### src/rtl/multiplicador_booth_seq.sv
// Self-sequenced radix-2 Booth multiplier with start/ready/valid handshake.
// An internal FSM and iteration counter drive the add/sub/shift datapath;
// the product is registered on the final step and held until the next result.
// Optional build macro: MULT_UNSIGNED_MODE_EN adds a sign_mode input
// (1 = signed, 0 = unsigned operands, one extra iteration).
module multiplicador_booth_seq #(
  parameter int unsigned N = 8
) (
  input  logic             clk,
  input  logic             rst,
  input  logic             start,
`ifdef MULT_UNSIGNED_MODE_EN
  input  logic             sign_mode,
`endif
  input  logic [N-1:0]     A,
  input  logic [N-1:0]     B,
  output logic             ready,
  output logic             valid,
  output logic [2*N-1:0]   Y,
  output logic [1:0]       Q_LSB
);

  localparam int unsigned YW = 2 * N;
  localparam int unsigned HW = N + 1;
`ifdef MULT_UNSIGNED_MODE_EN
  localparam int unsigned CW = $clog2(N + 2);
`else
  localparam int unsigned CW = $clog2(N + 1);
`endif

  typedef enum logic [1:0] {
    S_IDLE = 2'd0,
    S_CALC = 2'd1,
    S_DONE = 2'd2
  } state_t;

  state_t          state_q;
  logic [HW-1:0]   m_q;
  logic [HW-1:0]   hq_q;
  logic [N-1:0]    lq_q;
  logic            q1_q;
  logic [CW-1:0]   count_q;

  logic [1:0]      pair_c;
  logic [HW-1:0]   hq_sum_c;
  logic [HW-1:0]   hq_nxt_c;
  logic [N-1:0]    lq_nxt_c;
  logic            q1_nxt_c;
  logic [YW-1:0]   y_nxt_c;
  logic            last_step_c;
  logic            force_zero_c;
  logic [HW-1:0]   m_load_c;
  logic [CW-1:0]   count_load_c;

`ifdef MULT_UNSIGNED_MODE_EN
  logic            unsigned_q;
`endif

  assign last_step_c = (count_q == CW'(1));

  // Handshake and debug outputs decoded straight from registers.
  assign ready = (state_q != S_CALC);
  assign Q_LSB = {lq_q[0], q1_q};

`ifdef MULT_UNSIGNED_MODE_EN
  // The extra unsigned step sees the zero-extension bit of B, not the shifted-in HQ bit.
  assign force_zero_c = unsigned_q && last_step_c;
`else
  assign force_zero_c = 1'b0;
`endif

  // Operand and iteration-count values captured on an accepted start.
  always_comb begin
    m_load_c     = {A[N-1], A};
    count_load_c = CW'(N);
`ifdef MULT_UNSIGNED_MODE_EN
    if (!sign_mode) begin
      m_load_c     = {1'b0, A};
      count_load_c = CW'(N + 1);
    end
`endif
  end

  // One Booth step: conditional add/sub of M then arithmetic right shift of {HQ,LQ,Q_1}.
  always_comb begin
    pair_c   = {lq_q[0] & ~force_zero_c, q1_q};
    hq_sum_c = hq_q;
    case (pair_c)
      2'b01:   hq_sum_c = hq_q + m_q;
      2'b10:   hq_sum_c = hq_q - m_q;
      default: hq_sum_c = hq_q;
    endcase
    hq_nxt_c = {hq_sum_c[HW-1], hq_sum_c[HW-1:1]};
    lq_nxt_c = {hq_sum_c[0], lq_q[N-1:1]};
    q1_nxt_c = lq_q[0];
  end

  // Product alignment after the final step; the unsigned run shifts once more.
  always_comb begin
    y_nxt_c = {hq_nxt_c[N-1:0], lq_nxt_c};
`ifdef MULT_UNSIGNED_MODE_EN
    if (unsigned_q) begin
      y_nxt_c = {hq_nxt_c[N-2:0], lq_nxt_c, q1_nxt_c};
    end
`endif
  end

  // Control FSM, datapath registers and registered result.
  always_ff @(posedge clk or negedge rst) begin
    if (!rst) begin
      state_q    <= S_IDLE;
      m_q        <= '0;
      hq_q       <= '0;
      lq_q       <= '0;
      q1_q       <= 1'b0;
      count_q    <= '0;
      valid      <= 1'b0;
      Y          <= '0;
`ifdef MULT_UNSIGNED_MODE_EN
      unsigned_q <= 1'b0;
`endif
    end else begin
      valid <= 1'b0;
      case (state_q)
        S_IDLE, S_DONE: begin
          if (start) begin
            m_q        <= m_load_c;
            hq_q       <= '0;
            lq_q       <= B;
            q1_q       <= 1'b0;
            count_q    <= count_load_c;
`ifdef MULT_UNSIGNED_MODE_EN
            unsigned_q <= ~sign_mode;
`endif
            state_q    <= S_CALC;
          end else begin
            state_q    <= S_IDLE;
          end
        end
        S_CALC: begin
          hq_q    <= hq_nxt_c;
          lq_q    <= lq_nxt_c;
          q1_q    <= q1_nxt_c;
          count_q <= count_q - CW'(1);
          if (last_step_c) begin
            state_q <= S_DONE;
            valid   <= 1'b1;
            Y       <= y_nxt_c;
          end
        end
        default: state_q <= S_IDLE;
      endcase
    end
  end

endmodule

### config.mk
export PLATFORM = asap7
export DESIGN_NAME = multiplicador_booth_seq
export DESIGN_NICKNAME = d
export VERILOG_FILES = /design/src/rtl/multiplicador_booth_seq.sv
export SDC_FILE = /design/constraint.sdc
export NUM_CORES = 1
export LEC_CHECK = 0
export BUFFER_PORTS_ARGS = -buffer_cell BUFx4_ASAP7_75t_R
export CORE_MARGIN = 1
export CORE_UTILIZATION = 30
export CORNER = TC
export CTS_BUF_LIST = BUFx8_ASAP7_75t_R
export DETAILED_ROUTE_END_ITERATION = 10
export PLACE_DENSITY_LB_ADDON = 0.2
export SYNTH_ARGS = -nofsm -noshare
export SYNTH_HDL_FRONTEND = slang
export SYNTH_SLANG_ARGS = --single-unit
### constraint.sdc
# times in ps, capacitances in fF
create_clock -name clk -period 520 [get_ports clk]
set_input_delay 52 -clock clk [delete_from_list [all_inputs] [get_ports clk]]
set_output_delay 52 -clock clk [all_outputs]
set_load 2 [all_outputs]
Yosys cells after proc, flatten, opt, wreduce, memory -nomap -nowiden --
Index checks and enable logic that the tools add are counted.
Operators by class: add/subtract/negate cells 3, equal/unequal tests 8, multiplexer cells 14, reduce and logical (&&, ||, !) cells 6
Operator list (count):
- $pmux W9 S2 | 2
- $pmux W8 S2 | 1
- $add A9 B9 Y9 | 1
- $mux W9 | 1
- $sub A9 B9 Y9 | 1
- $mux W8 | 1
- $pmux W4 S2 | 1
- $reduce_and A2 Y1 | 3
- $eq A2 B1 Y1 const B | 2
- $eq A2 B2 Y1 const B | 2
- $eq A4 B1 Y1 const B | 1
- $mux W1 | 4
- $mux W4 | 1
- $ne A2 B2 Y1 const B | 2
- $pmux W2 S2 | 1
- $sub A4 B1 Y4 const B | 1
- $logic_not A2 Y1 | 1
- $mux W2 | 1
- $ne A2 B1 Y1 const B | 1
- $pmux W1 S2 | 1
- $reduce_bool A2 Y1 | 1
- $reduce_or A2 Y1 | 1
Storage, ports and cells: register bits 49, output and inout bits 20, word-level logic and storage cells 39

Depth between registers and ports, before layout --
Gate-level depths: netlist of run 1.
depth in word-level cells 4, mapped depth 12

Worst setup path after synthesis of run 1 --
Ideal clock, no wire load.
path type register to register, from register lq_q[0], to register Y[14], data arrival time 422.2 ps, path buffers 1, cell stages (with the launch flop) 13, path slack 90.0 ps, clock period less this slack 430.0 ps, required time 512.2 ps, cells stage by stage DFFASRHQNx1 -> INVx3 -> BUFx12f -> AO21x1 -> XNOR2x2 -> FAx1 -> FAx1 -> AO31x2 -> AO221x1 -> AND4x2 -> NOR3x1 -> OR4x1 -> AO31x2
On the way: cells in the longest elaborated chain, start to end 2, elaborated cells between the ends (all ways) 3
Ends and longest elaborated chain:
- from (decl) | RTL line 40 | logic [N-1:0] lq_q;
- from (signal assigned) | RTL line 142 | lq_q <= lq_nxt_c;
- $eq A2 B2 Y1 / $eq A2 B1 Y1 (equally long branches) | RTL line 88 | case (pair_c)
- $pmux W9 S2 (*) | RTL line 88
- to (signal assigned) | RTL line 148 | Y <= y_nxt_c;
- to (decl) | RTL line 19 | output logic [2*N-1:0] Y,
Every way passes the cells marked *; elsewhere a longest branch is shown, timed or not. A chain may end at the register's enable or synchronous reset.

Worst setup path in the final report of run 1 --
from register lq_q[0], to register hq_q[6]
On the way: cells in the longest elaborated chain, start to end 3, elaborated cells between the ends (all ways) 4
Ends and longest elaborated chain:
- $eq A2 B2 Y1 / $eq A2 B1 Y1 (equally long branches) | RTL line 88
- $pmux W9 S2 (*) | RTL line 88
- $pmux W9 S2 (*) | RTL line 124 | case (state_q)
- to (signal assigned) | RTL line 141 | hq_q <= hq_nxt_c;
- to (decl) | RTL line 39 | logic [HW-1:0] hq_q;
Marked as above.

==> metrics.cfg, run 1 <==
[place]
dpl.hpwl_um=642
portBuffers=38
place_congestion=0.537

[timing]
fin_worst_skew_ps=2.83
hold_viol=0
relSlewSlack=0.541
period_needed_ps=441
finalCritPeriodShare=0.848
rsz0062_at_grt=false
fin_setup_tns_ps=0
drv_slew=0
worstMarginPinSlew_ps=147
max_freq_mhz=2270
holdWs_ps=12.5
setup_viol=0

[logic_synthesis]
synthAdderAreaFrac=0.0185
ys_ff_latch=48
synth_comb_area_leader=compound AO/OA/AOI/OAI gates
synth_compound_area_frac=0.250
ys_types=42
synth_seq_area_share=0.420
synth-simple-area-share=0.168
ys_async_sr_fraction=1.00
ys.flop_type=DFFASRHQNx1
synthCells=305
ys_warn_count=1
syn_area_per_cell_um2=0.142
syn_area_um2=43.3
synth_xor_area_frac=0.0639

[finish]
num-fill-cells=725
area_delta_synth_final_pct=19.7
fin_nets=404
most-common-layout-cells=DFFASRHQNx1 (48), TIEHIx1 (48), INVx1 (45)
drive_above_1_share=0.292
diodes=0

[floorplanning]
die_area_um2=197
initial_core_util=0.304
num_rows=44
ios=39
die_w_um=14.0
coreArea_um2=142
die_h_um=14.0

[route]
drt_iter0_drc=77
drtPass1Iterations=4
post-route-drc-count=0
vias=3000
wire_per_inst_um=1.85
drt-total-wl_um=869
antenna_left=0
routed_via_density=6.37

[clocking]
clkTransAtPathRegs_ps=17
numCtsBuffers=5
cts_hold_buf=0
cts_resized=0
clk_latency_ps=49
htree_levels=2
ctsLongestPathBuffers=2
cts_setup_buffers=0
clock_sinks=48
tritoncts=done
root_buffer=BUFx8

[status]
status=completed

[setup_path]
cp_cell_sequence=INVx3 -> AO21x1 -> XNOR2x2 -> FAx1 -> FAx1 -> AO31x2 -> AO221x1 -> AND4x2 -> NOR3x1 -> OR4x1 -> AO31x2
cp_max_fo=11
worstSetupEndpointType=register
cp-start-kind=register
critical_path_buf_inv_count=1
cpPeakStageDelay_ps=80
crit_family=compound AO/OA/AOI/OAI gates
critPathSlowestCell=DFFASRHQNx1
crit_required_ps=564
worstSetupPathType=reg2reg
critical_path_arrival_ps=485

[flow_run]
cap_violations=0

[worst_hold_path]
min_path_type=in2async

[global_routing]
grt_max_degree=49
gr-total-overflow=0
grt_pass1_vias=2821
grt_pass1_wl_um=1420
grt_usage=0.0569

==> cell families after synthesis <==
logic type                 after synthesis
other                                    1
adders and majority gates                5
buffers and inverters                   62
AOI/OAI and AO/OA                       96
and+or+nand+nor                         76
DFF                                     48
xor gates and xnor gates                17
==> per-layer routing <==
layer  global-route usage  wire [um]
M2                  0.140        385
M6                      0          0
M3                  0.106        398
M5                 0.0180         27
M4                 0.0144         58
M7                      0          0
==> final cells by class <==
type | count | area (um^2) | share of cell area
multi-input combinational | 194 | 21.7 | 0.418
tap | 88 | 2.57 | 0.0495
inverter | 46 | 2.04 | 0.0393
clock buffer | 7 | 1.22 | 0.0236
timing repair buffer | 40 | 4.05 | 0.0781
tie | 48 | 2.10 | 0.0405
sequential | 48 | 18.2 | 0.351
==> final timing paths <==
path,from,endpoint,slack [ps],cells after the start
max in group asynchronous,rst,Y[5]$_DFFE_PN0P_,458,1
setup reg to reg,lq_q[0]$_DFFE_PN0P_,hq_q[6]$_DFFE_PN0P_,79,11
min in group clk,A[0],m_q[0]$_DFFE_PN0P_,30,2
setup / recovery,lq_q[0]$_DFFE_PN0P_,hq_q[6]$_DFFE_PN0P_,79,11
hold / removal,rst,Y[1]$_DFFE_PN0P_,12,1
hold reg to reg,count_q[0]$_DFFE_PN0P_,count_q[0]$_DFFE_PN0P_,66,1
==> synthesized netlist by cell type, drive strengths merged, types with 3 or more instances <==
| cell type | instances | area share |
|---|---|---|
| DFFASRHQN | 48 | 0.42 |
| INV | 46 | 0.047 |
| AO21 | 42 | 0.086 |
| AND2 | 19 | 0.041 |
| BUF | 16 | 0.032 |
| AO32 | 15 | 0.041 |
| NAND2 | 13 | 0.026 |
| NOR2 | 13 | 0.026 |
| OA21 | 11 | 0.026 |
| XNOR2 | 10 | 0.038 |
| AND3 | 7 | 0.014 |
| AND4 | 7 | 0.017 |
| XOR2 | 7 | 0.026 |
| AO221 | 6 | 0.021 |
| OAI21 | 6 | 0.016 |
| OR4 | 6 | 0.014 |
| AO31 | 5 | 0.027 |
| AOI21 | 5 | 0.013 |
| OR3 | 4 | 0.0081 |
| MAJ | 3 | 0.0091 |
==> per-stage QoR <==
| stage | setup slack, ps | util | cells | cell area (um^2) |
|---|---|---|---|---|
| after floorplan | 90.0 | - | 352 | 45.4 |
| after detailed placement | 81.6 | 0.356 | 464 | 50.7 |
| after CTS | 79.4 | 0.364 | 471 | 51.9 |
| after global routing | 63.8 | 0.364 | 471 | 51.9 |
| final | 78.8 | 0.364 | 471 | 51.9 |
| after global placement | 86.6 | 0.356 | 464 | 50.7 |
==> registers in the layout, summed over array words and instances, names as in the netlist <==
register,cells
hq_q,8
count_q,4
q1_q,1
state_q,2
valid,1
m_q,8
lq_q,8
Y,16
Power of run 1 is not shown: default switching activity piles up to over one toggle a cycle in this logic, so the estimate is an artifact.
==> run 2: changes to the inputs <==
--- a/config.mk
+++ b/config.mk
@@ -5,6 +5,7 @@
 export SDC_FILE = /design/constraint.sdc
 export NUM_CORES = 1
 export LEC_CHECK = 0
+export ABC_AREA = 1
 export BUFFER_PORTS_ARGS = -buffer_cell BUFx4_ASAP7_75t_R
 export CORE_MARGIN = 1
 export CORE_UTILIZATION = 30
==> constraint.sdc (replaced) <==
# times in ps, capacitances in fF
create_clock -name clk -period 460 [get_ports clk]
set_input_delay 46 -clock clk [delete_from_list [all_inputs] [get_ports clk]]
set_output_delay 46 -clock clk [all_outputs]
set_load 2 [all_outputs]
==> metrics.cfg, run 2 <==
[finish]
diodes=0
fin_nets=413
regMostFlops=Y
largest_reg_flops=16
most-common-layout-cells=INVx1 (54), DFFASRHQNx1 (48), TIEHIx1 (48)
stdcell_area_um2=51.2
drive_above_1_share=0.181
final_core_util=0.373
final_common_cell=INVx1
area_delta_synth_final_pct=20.7

[timing]
finalCritPeriodShare=0.887
fin_ws_ps=52.1
fin_worst_skew_ps=3.46
worstMarginPinSlew_ps=145
max_freq_mhz=2450
drv_slew=0
period_needed_ps=408
rsz0062_at_grt=false
setup_viol=0
relSlewSlack=0.546
fin_setup_tns_ps=0
hold_viol=0

[logic_synthesis]
synth_compound_area_frac=0.200
synthAdderAreaFrac=0.00963
syn_area_per_cell_um2=0.136
syn_area_um2=42.4
ys_async_sr_fraction=1.00
synth-simple-area-share=0.237
synthTopCellsByArea=DFFASRHQNx1 (43%), NOR2x1 (6.6%), AO21x1 (5.6%), INVx1 (5.6%), NAND2x1 (5.2%)
synth_most_common_cell=INVx1
synth_comb_area_leader=simple AND/OR/NAND/NOR gates
synth_seq_area_share=0.429
synth_top_area_share=0.429
synthCells=311
ys_ff_latch=48
ys_types=29
synth_area_leader_cell=DFFASRHQNx1
synth_xor_area_frac=0.0426
synth_common_cells=INVx1 (54), DFFASRHQNx1 (48), NOR2x1 (32)
ys.flop_type=DFFASRHQNx1
ys_warn_count=1

[place]
dp_slack_ps=49.7
place_congestion=0.510
dpl.hpwl_um=585
portBuffers=38
post_dp_cell_area_um2=50.0

[route]
drt-total-wl_um=738
wl_m4_um=40
antenna_left=0
routed_via_density=5.70
wl_m3_um=339
post-route-drc-count=0
drtPass1Iterations=4
wire_per_inst_um=1.54
drt_iter0_drc=52
vias=2725
wl_m2_um=331

[setup_path]
crit_path_end=hq_q[5]$_DFFE_PN0P_
cp_cell_sequence=INVx5 -> NAND2x2 -> NAND2x1 -> XOR2x2 -> FAx1 -> INVx1 -> NOR2x1 -> OAI21x1 -> OAI21x1 -> NAND3x1 -> NAND2x1 -> XOR2x2 -> AOI21x1 -> OAI21x1
startpoint=lq_q[0]$_DFFE_PN0P_
reg2reg_slack_ps=52
worstSetupPathType=reg2reg
timing.rr.start=lq_q[0]$_DFFE_PN0P_
r2r_cells=14
cp-start-kind=register
crit_top_cell=OAI21x1
reg2reg_to=hq_q[5]$_DFFE_PN0P_
critPathSlowestCell=DFFASRHQNx1
cp_max_fo=9
cpPeakStageDelay_ps=79
crit_required_ps=489
critical_path_arrival_ps=437
worstSetupEndpointType=register

[clocking]
htree_levels=2
cts_setup_buffers=0
clock_sinks=48
clk_latency_ps=50
tritoncts=done
cts_hold_buf=0
cts_resized=0
root_buffer=BUFx8
ctsLongestPathBuffers=2
numCtsBuffers=5
clkTransAtPathRegs_ps=19

[global_routing]
gr-total-overflow=0
grt_usage=0.0502
grt_max_degree=49
grt_pass1_wl_um=1280
grt_pass1_vias=2640

[floorplanning]
initial_core_util=0.309
die_area_um2=193
num_rows=43
die_h_um=13.9
ios=39
coreArea_um2=137
die_w_um=13.9

[status]
status=completed

[worst_hold_path]
min_path_type=in2async

[flow_run]
cap_violations=0

## run 2: worst min path at each step
stage | slack [ps] | cells after the start | start | to
finish | 15 | 1 | rst | Y[3]$_DFFE_PN0P_
detailed placement | 70 | 2 | Y[11]$_DFFE_PN0P_ | Y[11]$_DFFE_PN0P_
CTS | 18 | 1 | rst | Y[3]$_DFFE_PN0P_
floorplan | 25 | 0 | rst | Y[0]$_DFFE_PN0P_
global route | 18 | 1 | rst | Y[4]$_DFFE_PN0P_
global placement | 70 | 2 | Y[0]$_DFFE_PN0P_ | Y[0]$_DFFE_PN0P_
## run 2: worst max-delay path: cells and delay by family (launching register included)
family          cells  cell delay (ps)
fa+ha+maj           1               29
buf+inv             2               40
flops               1               79
compound gates      4               62
xor+xnor            2               73
simple gates        5              102
## run 2: area by class of cell
| class | count | area, um^2 |
|---|---|---|
| Clock inverter | 1 | 0.102 |
| Multi-Input combinational cell | 194 | 20.7 |
| Fill cell | 726 | 86.1 |
| Sequential cell | 48 | 18.2 |
| Timing Repair Buffer | 39 | 3.97 |
| Tie cell | 48 | 2.10 |
| Clock buffer | 6 | 1.05 |
| Inverter | 56 | 2.52 |
| Tap cell | 86 | 2.51 |
## run 2: stage by stage
step,instances,hold WS [ps]
after floorplan,358,24.8
after global placement,471,69.8
after detailed placement,471,70.3
after CTS,478,18.1
after global routing,478,17.8
final,478,14.7
## run 2: cell families (layout without fill, tap and decap cells)
kind of cell               count (synthesis)  in the layout
AOI/OAI and AO/OA                         78             78
xor gates and xnor gates                  11             11
other                                      1             48
and+or+nand+nor                          103            103
DFF                                       48             48
buffers and inverters                     68            102
adders and majority gates                  2              2
## run 2: metal layers
layer	up-vias	share of wire	GRT usage
M4	23	0.054	0.0135
M1	1109	-	-
M2	1490	0.45	0.124
M6	0	0	0
M5	0	0.037	0.0165
M7	-	0	0
M3	103	0.46	0.0933
Power of run 2 is left out for the same reason.
==> run 3: changes to the inputs <==
--- a/config.mk
+++ b/config.mk
@@ -7,6 +7,8 @@
 export LEC_CHECK = 0
 export ABC_AREA = 1
 export BUFFER_PORTS_ARGS = -buffer_cell BUFx4_ASAP7_75t_R
+export CELL_PAD_IN_SITES_DETAIL_PLACEMENT = 1
+export CELL_PAD_IN_SITES_GLOBAL_PLACEMENT = 1
 export CORE_MARGIN = 1
 export CORE_UTILIZATION = 30
 export CORNER = TC
==> metrics.cfg, run 3 (synthesized netlist as in run 2, its figures left out) <==
[status]
status=completed

[route]
wire_per_inst_um=1.67
post-route-drc-count=0
wl_m2_um=361
drtPass1Iterations=3
routed_via_density=5.82
drt-total-wl_um=801
vias=2788
wl_m3_um=379
drt_iter0_drc=56
wl_m4_um=33
antenna_left=0

[clocking]
clk_latency_ps=50
cts_hold_buf=0
cts_resized=0
clkTransAtPathRegs_ps=19
tritoncts=done
htree_levels=2
ctsLongestPathBuffers=2
numCtsBuffers=5
root_buffer=BUFx8
cts_setup_buffers=0
clock_sinks=48

[setup_path]
critical_path_arrival_ps=439
cp_max_fo=9
reg2reg_to=hq_q[5]$_DFFE_PN0P_
cp-start-kind=register
r2r_cells=14
timing.rr.start=lq_q[0]$_DFFE_PN0P_
crit_required_ps=489
worstSetupPathType=reg2reg
reg2reg_slack_ps=50
worstSetupEndpointType=register

[timing]
hold_viol=0
max_freq_mhz=2440
worstMarginPinSlew_ps=150
setup_viol=0
drv_slew=0
fin_setup_tns_ps=0
fin_worst_skew_ps=3.01
finalCritPeriodShare=0.892
period_needed_ps=410
relSlewSlack=0.530
rsz0062_at_grt=false

[finish]
most-common-layout-cells=INVx1 (54), DFFASRHQNx1 (48), TIEHIx1 (48)
regMostFlops=Y
diodes=0
fin_nets=414
final_common_cell=INVx1
area_delta_synth_final_pct=20.9
num-fill-cells=846
drive_above_1_share=0.183
largest_reg_flops=16

[floorplanning]
num_rows=43
die_w_um=13.9
die_area_um2=193
coreArea_um2=137
die_h_um=13.9
initial_core_util=0.309
ios=39

[global_routing]
gr-total-overflow=0
grt_pass1_vias=2815
grt_pass1_wl_um=1330
grt_max_degree=49
grt_usage=0.0532

[place]
dpl.hpwl_um=624
place_congestion=0.512
portBuffers=38

[flow_run]
cap_violations=0

[worst_hold_path]
min_path_type=in2async

[run 3: cell count changes in the layout (fill, tap and decap cells not counted), sizes merged]
cell,before,now
BUF,45,46
[run 3: final cells by class]
cell class	count	area (um^2)	share of cell area
flip-flops and latches	48	18.2	0.355
repair buffers	40	4.05	0.0791
clock inverters	1	0.102	0.00199
multi-input cells	194	20.7	0.404
tie cells	48	2.10	0.0410
well taps	86	2.51	0.0489
clock buffers	6	1.05	0.0205
inverters	56	2.52	0.0492
[run 3: per-layer routing]
| layer | global-route usage | part of all wire | vias to the layer above |
|---|---|---|---|
| M1 | - | - | 1111 |
| M2 | 0.125 | 0.45 | 1576 |
| M3 | 0.104 | 0.47 | 76 |
| M4 | 0.0144 | 0.041 | 25 |
| M5 | 0.0178 | 0.032 | 0 |
| M6 | 0 | 0 | 0 |
| M7 | 0 | 0 | - |
[run 3: how the worst max path moves through the flow]
stage | startpoint | endpoint | slack [ps] | cells after the start
6_report | lq_q[0]$_DFFE_PN0P_ | hq_q[5]$_DFFE_PN0P_ | 50 | 14
3_5_place_dp | lq_q[0]$_DFFE_PN0P_ | Y[13]$_DFFE_PN0P_ | 48 | 14
4_1_cts | lq_q[0]$_DFFE_PN0P_ | hq_q[5]$_DFFE_PN0P_ | 48 | 14
2_1_floorplan | lq_q[0]$_DFFE_PN0P_ | hq_q[5]$_DFFE_PN0P_ | 69 | 14
3_3_place_gp | lq_q[0]$_DFFE_PN0P_ | Y[13]$_DFFE_PN0P_ | 54 | 14
5_1_grt | lq_q[0]$_DFFE_PN0P_ | hq_q[5]$_DFFE_PN0P_ | 31 | 14
[run 3: worst max-delay path, stage by stage, from the launching register on]
cell,delay (ps)
DFFASRHQNx1,80
INVx5,15
NAND2x2,32
NAND2x1,16
XOR2x2,39
FAx1,29
INVx1,26
NOR2x1,16
OAI21x1,17
OAI21x1,16
NAND3x1,25
NAND2x1,13
XOR2x2,34
AOI21x1,13
OAI21x1,16
[run 3: through the flow]
step / area, um^2 / utilization / worst slack (ps) / hold WS [ps] / std cells
final: 51.2 / 0.373 / 49.6 / 15.4 / 479
after global routing: 51.2 / 0.373 / 31.2 / 16.8 / 479
after CTS: 51.2 / 0.373 / 48.0 / 17.7 / 479
after detailed placement: 50.1 / 0.365 / 47.7 / 70.3 / 472
after global placement: 50.1 / 0.365 / 53.6 / 69.9 / 472
after floorplan: 44.5 / - / 69.3 / 24.8 / 358
Power of run 3 is left out for the same reason.
